### src/rtl/aes_ctrl_pkg.sv
// Shared constants, types and round-key index helpers for the AES round-key sequencer.
package aes_ctrl_pkg;

    localparam int unsigned BLK_W      = 128;
    localparam int unsigned RK_NUM     = 15;
    localparam int unsigned RK_IDX_W   = 4;
    localparam int unsigned ISSUE_LAST = 13;

    localparam logic MODE_ENC = 1'b0;
    localparam logic MODE_DEC = 1'b1;

    typedef logic [BLK_W-1:0]    blk_t;
    typedef logic [RK_IDX_W-1:0] rk_idx_t;

    typedef enum logic [1:0] {IDLE, ISSUE, WAIT, HOLD} state_t;

    typedef struct packed {
        logic    en;
        rk_idx_t idx;
        blk_t    data;
    } rk_wr_t;

    // Key driven on key0 for a given issue count: forward to encrypt, reverse to decrypt.
    function automatic rk_idx_t rk_idx0(input logic mode, input rk_idx_t cnt);
        if (cnt == '0) begin
            return (mode == MODE_ENC) ? '0 : RK_IDX_W'(RK_NUM - 1);
        end
        return (mode == MODE_ENC) ? cnt + RK_IDX_W'(1) : RK_IDX_W'(ISSUE_LAST) - cnt;
    endfunction

    function automatic rk_idx_t rk_idx1(input logic mode);
        return (mode == MODE_DEC) ? RK_IDX_W'(ISSUE_LAST) : RK_IDX_W'(1);
    endfunction

endpackage

### src/rtl/aes_rk_store.sv
// 15 x 128 round-key register file: one write port, two write-first combinational read ports.
module aes_rk_store
    import aes_ctrl_pkg::*;
(
    input  logic              clk,
    input  rk_wr_t            wr,
    input  logic [RK_IDX_W-1:0] rd_idx0,
    input  logic [RK_IDX_W-1:0] rd_idx1,
    output logic [BLK_W-1:0]  rd_data0_c,
    output logic [BLK_W-1:0]  rd_data1_c
);

    blk_t mem [RK_NUM];
    logic wr_hit;

    assign wr_hit = wr.en && (wr.idx < RK_IDX_W'(RK_NUM));

    // No reset: keys survive a controller reset.
    always_ff @(posedge clk) begin
        if (wr_hit) begin
            mem[wr.idx] <= wr.data;
        end
    end

    // A write in the request cycle is forwarded so the request sees the new key.
    always_comb begin
        rd_data0_c = '0;
        rd_data1_c = '0;
        if (wr_hit && (wr.idx == rd_idx0)) begin
            rd_data0_c = wr.data;
        end else if (rd_idx0 < RK_IDX_W'(RK_NUM)) begin
            rd_data0_c = mem[rd_idx0];
        end
        if (wr_hit && (wr.idx == rd_idx1)) begin
            rd_data1_c = wr.data;
        end else if (rd_idx1 < RK_IDX_W'(RK_NUM)) begin
            rd_data1_c = mem[rd_idx1];
        end
    end

endmodule

### src/rtl/aes_round_key_sequencer.sv
// Round-key sequencer in front of the AES-256 block core; all outputs registered.
// Optional AES_RK_VALID_TRACK_EN: hold off requests until all 15 round keys are written.
module aes_round_key_sequencer
    import aes_ctrl_pkg::*;
#(
    parameter int unsigned TIMEOUT_CYC = 64
) (
    input  logic                inClk,
    input  logic                inRstN,
    input  logic                inKeyWr,
    input  logic [RK_IDX_W-1:0] inKeyIdx,
    input  logic [BLK_W-1:0]    inKeyData,
    input  logic                inReqValid,
    input  logic                inReqMode,
    input  logic [BLK_W-1:0]    inReqData,
    output logic                outReqReady,
    output logic                outCoreDataWr,
    output logic [BLK_W-1:0]    outCoreData,
    output logic                outCoreAesMode,
    output logic [BLK_W-1:0]    outCoreKeyData0,
    output logic [BLK_W-1:0]    outCoreKeyData1,
    input  logic                inCoreBusy,
    input  logic [BLK_W-1:0]    inCoreData,
    output logic                outResValid,
    output logic [BLK_W-1:0]    outResData,
    input  logic                inResReady,
    output logic                outErr
);

    localparam int unsigned TO_W = $clog2(TIMEOUT_CYC + 1);

    state_t          state, state_nxt;
    rk_idx_t         cnt, cnt_nxt;
    logic [TO_W-1:0] tcnt, tcnt_nxt;
    logic            mode, mode_nxt;
    blk_t            blk, blk_nxt;

    logic    req_fire_c, key_bad_c, keys_ready_c, capture_c, timeout_c;
    rk_wr_t  key_wr_c;
    rk_idx_t rd_idx0_c, rd_idx1_c;
    blk_t    rk0_c, rk1_c;

    logic req_ready_c, core_wr_c, core_mode_c, res_valid_c, err_c;
    blk_t core_data_c, key0_c, key1_c, res_data_c;

    assign req_fire_c = outReqReady && inReqValid;
    assign key_bad_c  = inKeyWr && (state != IDLE);
    assign key_wr_c   = '{en: inKeyWr && (state == IDLE), idx: inKeyIdx, data: inKeyData};

`ifdef AES_RK_VALID_TRACK_EN
    logic [RK_NUM-1:0] rk_valid, rk_valid_nxt;

    assign rk_valid_nxt = rk_valid | (key_wr_c.en ? RK_NUM'(1) << inKeyIdx : '0);
    assign keys_ready_c = &rk_valid_nxt;

    always_ff @(posedge inClk or negedge inRstN) begin
        if (!inRstN) rk_valid <= '0;
        else         rk_valid <= rk_valid_nxt;
    end
`else
    assign keys_ready_c = 1'b1;
`endif

    aes_rk_store u_store (
        .clk        (inClk),
        .wr         (key_wr_c),
        .rd_idx0    (rd_idx0_c),
        .rd_idx1    (rd_idx1_c),
        .rd_data0_c (rk0_c),
        .rd_data1_c (rk1_c)
    );

    // State and output registers.
    always_ff @(posedge inClk or negedge inRstN) begin
        if (!inRstN) begin
            state           <= IDLE;
            cnt             <= '0;
            tcnt            <= '0;
            mode            <= MODE_ENC;
            blk             <= '0;
            outReqReady     <= 1'b0;
            outCoreDataWr   <= 1'b0;
            outCoreData     <= '0;
            outCoreAesMode  <= 1'b0;
            outCoreKeyData0 <= '0;
            outCoreKeyData1 <= '0;
            outResValid     <= 1'b0;
            outResData      <= '0;
            outErr          <= 1'b0;
        end else begin
            state           <= state_nxt;
            cnt             <= cnt_nxt;
            tcnt            <= tcnt_nxt;
            mode            <= mode_nxt;
            blk             <= blk_nxt;
            outReqReady     <= req_ready_c;
            outCoreDataWr   <= core_wr_c;
            outCoreData     <= core_data_c;
            outCoreAesMode  <= core_mode_c;
            outCoreKeyData0 <= key0_c;
            outCoreKeyData1 <= key1_c;
            outResValid     <= res_valid_c;
            outResData      <= res_data_c;
            outErr          <= err_c;
        end
    end

    // Next-state logic.
    always_comb begin
        state_nxt = state;
        cnt_nxt   = cnt;
        tcnt_nxt  = tcnt;
        mode_nxt  = mode;
        blk_nxt   = blk;
        capture_c = 1'b0;
        timeout_c = 1'b0;
        case (state)
            IDLE: begin
                if (req_fire_c) begin
                    state_nxt = ISSUE;
                    cnt_nxt   = '0;
                    mode_nxt  = inReqMode;
                    blk_nxt   = inReqData;
                end
            end
            ISSUE: begin
                if (cnt == RK_IDX_W'(ISSUE_LAST)) begin
                    state_nxt = WAIT;
                    tcnt_nxt  = '0;
                end else begin
                    cnt_nxt = cnt + RK_IDX_W'(1);
                end
            end
            WAIT: begin
                if (!inCoreBusy) begin
                    capture_c = 1'b1;
                    state_nxt = HOLD;
                end else if (tcnt == TO_W'(TIMEOUT_CYC - 1)) begin
                    timeout_c = 1'b1;
                    capture_c = 1'b1;
                    state_nxt = HOLD;
                end else begin
                    tcnt_nxt = tcnt + TO_W'(1);
                end
            end
            HOLD: begin
                if (inResReady) state_nxt = IDLE;
            end
            default: state_nxt = IDLE;
        endcase
    end

    // Output values for the upcoming state, registered on the same edge.
    always_comb begin
        req_ready_c = 1'b0;
        core_wr_c   = 1'b0;
        core_data_c = '0;
        core_mode_c = 1'b0;
        key0_c      = '0;
        key1_c      = '0;
        res_valid_c = 1'b0;
        res_data_c  = capture_c ? inCoreData : outResData;
        err_c       = outErr | key_bad_c | timeout_c;
        rd_idx0_c   = rk_idx0(mode_nxt, cnt_nxt);
        rd_idx1_c   = rk_idx1(mode_nxt);
        case (state_nxt)
            IDLE: req_ready_c = keys_ready_c;
            ISSUE: begin
                core_mode_c = mode_nxt;
                key0_c      = rk0_c;
                if (cnt_nxt == '0) begin
                    core_wr_c   = 1'b1;
                    core_data_c = blk_nxt;
                    key1_c      = rk1_c;
                end
            end
            WAIT: core_mode_c = mode_nxt;
            HOLD: begin
                core_mode_c = mode_nxt;
                res_valid_c = 1'b1;
            end
            default: ;
        endcase
    end

endmodule

### config.mk
export PLATFORM = ihp-sg13g2
export DESIGN_NAME = aes_round_key_sequencer
export DESIGN_NICKNAME = d
export VERILOG_FILES = /design/src/rtl/aes_ctrl_pkg.sv /design/src/rtl/aes_rk_store.sv /design/src/rtl/aes_round_key_sequencer.sv
export SDC_FILE = /design/constraint.sdc
export NUM_CORES = 2
export LEC_CHECK = 0
export BUFFER_PORTS_ARGS = -buffer_cell sg13g2_buf_2
export CORE_ASPECT_RATIO = 1.2
export CORE_MARGIN = 17
export CORE_UTILIZATION = 40
export DETAILED_ROUTE_END_ITERATION = 12
export PLACE_DENSITY = 0.6
export SYNTH_ARGS = -nofsm -noshare
export SYNTH_HDL_FRONTEND = slang
export SYNTH_SLANG_ARGS = --single-unit
### constraint.sdc
create_clock -name inClk -period 3.95 [get_ports inClk]
set_clock_uncertainty 0.2 [all_clocks]
set_input_delay 0.395 -clock inClk [delete_from_list [all_inputs] [get_ports inClk]]
set_output_delay 0.395 -clock inClk [all_outputs]
set_load 0.02 [all_outputs]
==> After elaboration in Yosys (flattened, before gate mapping) <==
Memory sizes are Yosys's and may differ from the RTL's.
Cells that the tools add are included.
{ "word_totals": {"register_bits": 659, "mem_bits_rw": 1920, "out_inout_bits": 517, "word_cells": 93, "memories": 1} }
{ "op_classes": {"addsub": 4, "order_cmp": 3, "n_eq_ne": 13, "n_mux": 43, "n_bitwise": 2, "n_reduce_logical": 13} }
{ "memory_table": {"columns": ["memory", "words", "width", "read_ports", "rd_ports_with_merged_regs", "write_ports", "line_no", "rtl"], "rows": [
  ["u_store.mem", 15, 128, 2, 0, 1, "aes_rk_store.sv:13", "blk_t mem [RK_NUM];"]
]} }
{ "op_table": {"columns": ["op", "n"], "rows": [
  ["2-to-1 mux 128 bit", 11],
  ["2-to-1 mux 4 bit", 7],
  ["2-to-1 mux 7 bit", 3],
  ["2-to-1 mux 1 bit", 14],
  ["case mux 7 bit (2 select lines)", 1],
  ["< comparator 4 bit, second input constant", 3],
  ["2-to-1 mux 2 bit", 5],
  ["adder 4 x 1 -> 4 bit, second input constant", 2],
  ["equality test 2 bit, second input constant", 4],
  ["equality test 4 bit", 2],
  ["case mux 2 bit (4 select lines)", 1],
  ["case mux 4 bit (2 select lines)", 1],
  ["adder 7 x 1 -> 7 bit, second input constant", 1],
  ["equality test 7 x 6 -> 1 bit, second input constant", 1],
  ["logical AND 1 bit", 6],
  ["!= test 2 bit, second input constant", 3],
  ["equality test 2 x 1 -> 1 bit, second input constant", 2],
  ["equality test 4 bit, second input constant", 1],
  ["zero test 2 bit", 2],
  ["zero test 4 bit", 1],
  ["AND reduction 4 bit", 1],
  ["nonzero test 2 bit", 2],
  ["subtractor 4 bit, first input constant", 1],
  ["OR reduction 3 bit", 1],
  ["OR 1 bit", 2]
]} }

==> Logic depth before layout (Yosys ltp) <==
{ "depth": {"ltp_word": 10, "ltp_mapped": 19} }

==> Modules after synthesis <==
A second synthesis with hierarchy kept.
{ "hier_totals": {"cells_unflattened": 9518, "hier_area_um2": 239718.4} }
{ "by_module_without_submodules": {"columns": ["mod", "instances", "cells_each", "area_per_inst_um2"], "rows": [
  ["aes_rk_store", 1, 8027, 196506.7],
  ["aes_round_key_sequencer", 1, 1491, 43211.7]
]} }

==> Worst setup path after synthesis <==
OpenSTA, ideal clock, no wires.
{ "synth_path": {"path_kind": "input-to-reg", "from": "input inReqValid", "to": "register outCoreKeyData0[100]", "setup_ns": 0.121, "arrival_time_ns": 2.007, "required_ns": 3.629, "setup_slack_ns": 1.622, "stages": 16, "n_path_buf": 7, "path_cell_list": "a21o_1 buf_1 a21oi_1 or2_1 buf_8 nand4_1 and3_1 buf_4 or3_1 a221oi_1 buf_4 nand2b_2 buf_8 buf_16 buf_16 o21ai_1"} }
{ "synth_between": {"elab_chain_cells": 10} }
{ "synth_rtl": {"columns": ["item", "line_no", "rtl"], "rows": [
  ["start, declared", "aes_round_key_sequencer.sv:13", "input logic inReqValid,"],
  ["logical AND 1 bit *", "aes_round_key_sequencer.sv:46", "assign req_fire_c = outReqReady && inReqValid;"],
  ["2-to-1 mux 4 bit *", "aes_round_key_sequencer.sv:119", "if (req_fire_c) begin"],
  ["case mux 4 bit (2 select lines) *", "aes_round_key_sequencer.sv:117", "case (state)"],
  ["named net cnt_nxt[1]", "aes_round_key_sequencer.sv:33", "rk_idx_t cnt, cnt_nxt;"],
  ["adder 4 x 1 -> 4 bit, or another cell as far along", "aes_ctrl_pkg.sv:28", "return (mode == MODE_ENC) ? cnt + RK_IDX_W'(1) : RK_IDX_W'(ISSUE_LAST) - cnt;"],
  ["2-to-1 mux 4 bit / 2-to-1 mux 1 bit (equally long branches)", "aes_ctrl_pkg.sv:28, aes_ctrl_pkg.sv:25", null],
  ["2-to-1 mux 4 bit *", "aes_ctrl_pkg.sv:28", null],
  ["memory (15 x 128 bit), or another cell as far along", null, null],
  ["2-to-1 mux 128 bit / logical AND 1 bit (equally long branches)", "aes_rk_store.sv:31, aes_rk_store.sv:29", null],
  ["2-to-1 mux 128 bit *", "aes_rk_store.sv:29", "if (wr_hit && (wr.idx == rd_idx0)) begin"],
  ["2-to-1 mux 128 bit *", "aes_round_key_sequencer.sv:166", "case (state_nxt)"],
  ["named net key0_c[100]", "aes_round_key_sequencer.sv:44", "blk_t core_data_c, key0_c, key1_c, res_data_c;"],
  ["end signal, assigned", "aes_round_key_sequencer.sv:100", "outCoreKeyData0 <= key0_c;"],
  ["end, declared", "aes_round_key_sequencer.sv:20", "output logic [BLK_W-1:0] outCoreKeyData0,"]
]} }
The timed path passes the listed nets; every way through them passes the cells marked *. The select of a mux whose other input is x is not followed.
A chain may end at the register's enable or synchronous reset.

==> Final worst setup path <==
{ "layout_path": {"from": "input inReqValid", "to": "register outCoreKeyData0[61]"} }
{ "layout_between": {"elab_chain_cells": 10} }
{ "layout_rtl": {"columns": ["item", "line_no"], "rows": [
  ["logical AND 1 bit *", "aes_round_key_sequencer.sv:46"],
  ["2-to-1 mux 4 bit / 2-to-1 mux 1 bit (equally long branches)", "aes_round_key_sequencer.sv:119"],
  ["case mux 4 bit (2 select lines) / 2-to-1 mux 1 bit (equally long branches)", "aes_round_key_sequencer.sv:117"],
  ["adder 4 x 1 -> 4 bit, or another cell as far along", "aes_ctrl_pkg.sv:28"],
  ["2-to-1 mux 4 bit, or another cell as far along", "aes_ctrl_pkg.sv:28"],
  ["2-to-1 mux 4 bit", "aes_ctrl_pkg.sv:28"],
  ["memory (15 x 128 bit), or another cell as far along", null],
  ["2-to-1 mux 128 bit / logical AND 1 bit (equally long branches)", "aes_rk_store.sv:31, aes_rk_store.sv:29"],
  ["2-to-1 mux 128 bit", "aes_rk_store.sv:29"],
  ["2-to-1 mux 128 bit *", "aes_round_key_sequencer.sv:166"],
  ["named net key0_c[61]", "aes_round_key_sequencer.sv:44"]
]} }
Marks and branches as above.

==> Flow_metrics.wiki <==
{| class="wikitable"
! Metric !! Value
|-
| Tapcells inserted || 0
|-
| Total negative slack for setup checks || 0 ps
|-
| Share of the cycle needed by the critical path after routing || 0.894
|-
| Fraction of power spent switching nets || 0.306
|-
| Number of buffers on the longest clock path || 4
|-
| Startpoint of the most critical register-to-register path || state[0]$_DFF_PN0_
|-
| Count of input and output buffers || 911
|-
| Clock period minus final worst setup slack || 3530 ps
|-
| Critical Path RT || 4080 ps
|-
| Fill cell total of the finished layout || 31300
|-
| Detailed-routing wirelength on Metal2 || 283 mm
|-
| Worst skew pair latency || 460 ps
|-
| Main area contributors after synthesis || dfrbpq_1 56%, mux2_1 11%, o21ai_1 4.7%, a21oi_1 3.7%, nand2_1 2.9%
|-
| # placed instances || 15500
|-
| Post-layout instance count excluding filler cells || 16300
|-
| Cells resized by post-CTS repair || 0
|-
| Worst setup slack for register-to-register paths || 460 ps
|-
| Routed via count divided by cell count || 5.96
|-
| Netlist area before placement || 226000 µm²
|-
| Pwr/cell area || 435 nW/µm²
|-
| Die Y || 857 µm
|-
| Endpoint type of the worst setup path || flip-flop
|-
| Pins over their slew limit || 0
|-
| Setup WS post-layout || 420 ps
|-
| Standard-cell rows || 217
|-
| Proportion of power drawn by combinational gates || 0.350
|-
| Synth Warn # || 1
|-
| Count of clock tree sinks || 2579
|-
| Pin count of the biggest net entering global routing || 9
|-
| Routed length on Metal4 || 14.8 mm
|-
| Max capacitance violation total || 0
|-
| Number of setup violations in the final report || 0
|-
| Number of distinct standard cells referenced by the synthesized netlist || 33
|-
| Mapped Avg Cell Area || 18.7 µm²
|-
| Layout-stage area growth over the synthesis result || 22.3%
|-
| Critical Path Source Type || input port
|-
| H-tree lvl count || 6
|-
| Vias in the first global route || 99600
|-
| Most frequent cells in the layout || 2579 x dfrbpq_1, 1920 x tiehi, 1809 x buf_1
|-
| Max-slew headroom || 0.543
|-
| Violations in the final reports || max-fanout violations
|-
| Largest area contributor in the synthesized netlist || dfrbpq_1
|-
| Status || finished, violations left
|-
| First drt pass iteration count || 5
|-
| Static power due to leakage || 19600 nW
|-
| Via Count || 97300
|-
| Number of buffers created by CTS || 396
|-
| Upper clock frequency limit || 0.283 GHz
|-
| FF+latch count, synth || 2579
|-
| Count of pins on the block boundary || 912
|-
| Global-route wire length before repair || 809 mm
|-
| Unrepaired setup endpoints after global routing || false
|-
| Minimum setup slack after placement || 230 ps
|-
| Share of post-route cells with drive strength above 1 || 0.0942
|-
| Grt total ovfl || 0
|-
| Detailed-route wire length per cell || 34.6 µm
|-
| First DRT Iteration DRCs || 5299
|-
| Overall die area || 616000 µm²
|-
| Start point of the worst hold path || tcnt[6]$_DFFE_PN0P_
|-
| Antenna-violating nets left || 0
|-
| Tightest Hold Check Type || flip-flop to flip-flop
|-
| Gp weighted congestion || 0.528
|-
| Clock transition time at the flip-flop clock pins of the worst setup and hold paths || 20 ps
|-
| Switching component of the power || 36.8 mW
|-
| Worst-path fanout max || 8
|-
| Signal arrival time at the worst endpoint || 3660 ps
|-
| Share of the synthesized area in the top cell type || 0.560
|-
| Post-Syn Instances || 12000
|-
| Clock tree from TritonCTS || built
|-
| RR Endpoint || outCoreKeyData0[61]$_DFF_PN0_
|-
| Setup Crit Path Kind || input port to flip-flop
|-
| Number of antenna violations at the first check in global routing || 29
|-
| Post-layout power || 120 mW
|-
| Internal power summed over all cells || 83.3 mW
|-
| Pins over their fanout limit || 1
|-
| Buffer type at the clock tree root || buf_16
|-
| Least-Margin Pin Slew || 1150 ps
|-
| Initial cell density of the core || 0.401
|-
| Final Hold Vio Count || 0
|-
| Count of cells along the worst register-to-register path || 17
|-
| Sequential Power Share || 0.453
|-
| Most frequent standard cell in the layout excluding fill and tap cells || dfrbpq_1
|-
| Placeable core region || 562000 µm²
|-
| Number of design rule violations left after detail routing || 0
|-
| Horizontal die dimension || 719 µm
|-
| DR WL Metal3 || 265 mm
|-
| Instance count along the most critical hold path || 1
|-
| Register area share after synthesis || 0.560
|-
| Number of nets at the end of the flow || 16700
|-
| Clock power share || 0.196
|-
| Ys flop type || dfrbpq_1
|-
| End of the worst hold path || tcnt[6]$_DFFE_PN0P_
|-
| Total Routed Length || 564 mm
|-
| Maximum vdd ir drop || 17400 µV
|-
| Global-route usage over all layers || 0.113
|-
| Dpl hpwl || 433 mm
|}
==> synthesized netlist by cell type, drive strengths merged (129+ instances only) <==
master  count
dfrbpq   2579
mux2     1411
buf      1370
o21ai    1172
a21oi     912
inv       908
nand2     908
nor3      519
nand3     393
a21o      390
and3      389
nor2      278
a221oi    260
and2      137
nand3b    135
nor4      130
or4       129
==> stage by stage <==
step	utilization	hold WS [ps]	area [µm²]
after floorplan	-	69.0	239000
after global placement	0.446	85.9	251000
after detailed placement	0.446	83.6	251000
after CTS	0.491	8.78	276000
after global routing	0.491	34.9	276000
final	0.491	93.3	276000
==> kinds of logic after synthesis <==
group,share of synthesized area
AO/OA/AOI/OAI,0.123
flip-flops,0.560
buffers and inverters,0.0779
other,0.0000322
AND/OR/NAND/NOR,0.126
multiplexers,0.114
==> worst max-delay path by stage <==
stage,startpoint,endpoint
2_1_floorplan,inReqValid,outCoreKeyData0[100]$_DFF_PN0_
3_3_place_gp,inReqValid,outCoreKeyData0[115]$_DFF_PN0_
3_5_place_dp,inReqValid,outCoreKeyData0[33]$_DFF_PN0_
4_1_cts,state[0]$_DFF_PN0_,outCoreKeyData0[33]$_DFF_PN0_
5_1_grt,state[0]$_DFF_PN0_,outCoreKeyData0[46]$_DFF_PN0_
6_report,inReqValid,outCoreKeyData0[61]$_DFF_PN0_
==> what timing repair did <==
| item | in CTS | in global routing |
|---|---|---|
| endpoints found under the setup margin | 0 | 2 |
| hold buffers | 389 | 0 |
| setup buffers | 0 | 2 |
| endpoints found under the hold margin | 1636 | 0 |
==> critical path, cell delays in order <==
cell and delay, ps:
dlygate4sd3_1 370, buf_2 150, a21o_1 190, a221oi_1 200
and3_1 180, or3_1 370, buf_8 210, buf_8 100
buf_1 160, buf_1 220, buf_1 200, buf_1 170
buf_1 170, and3_1 150, nor3_1 40, nor4_1 190
o21ai_1 90, o21ai_1 80
==> power by group through the flow <==
stage	Clock (mW)	Combinational, mW	Sequential [mW]
after floorplan	0	28.2	54.1
after global placement	0	41.2	54.5
after detailed placement	0	41.5	54.7
after CTS	23.6	42.0	54.4
after global routing	24.6	46.5	55.2
final	23.6	42.1	54.4
==> flip-flops by register name (all words and copies together) (netlist names) <==
register,count
u_store.mem,1920
blk,128
outCoreData,128
outCoreKeyData0,128
outCoreKeyData1,128
outResData,128
tcnt,7
cnt,4
state,2
mode,1
outCoreAesMode,1
outCoreDataWr,1
outErr,1
outReqReady,1
outResValid,1
==> routing by layer <==
metal / part of all wire / up-vias / GRT usage
Metal5: 0.0017 / - / 0.000506
Metal1: - / 50200 / -
Metal3: 0.47 / 2000 / 0.193
Metal2: 0.50 / 45000 / 0.262
Metal4: 0.026 / 51 / 0.00155
==> cell type report <==
class | count | area, µm² | area share
Antenna cell | 5 | 27.2 | 0.0000986
Clock buffer | 418 | 19000 | 0.0687
Inverter | 908 | 4940 | 0.0179
Multi-Input combinational cell | 7189 | 81600 | 0.296
Sequential cell | 2579 | 126000 | 0.458
Tie cell | 1920 | 13900 | 0.0505
Timing Repair Buffer | 3306 | 30100 | 0.109
Note: power is estimated with default switching activity, not from simulation.
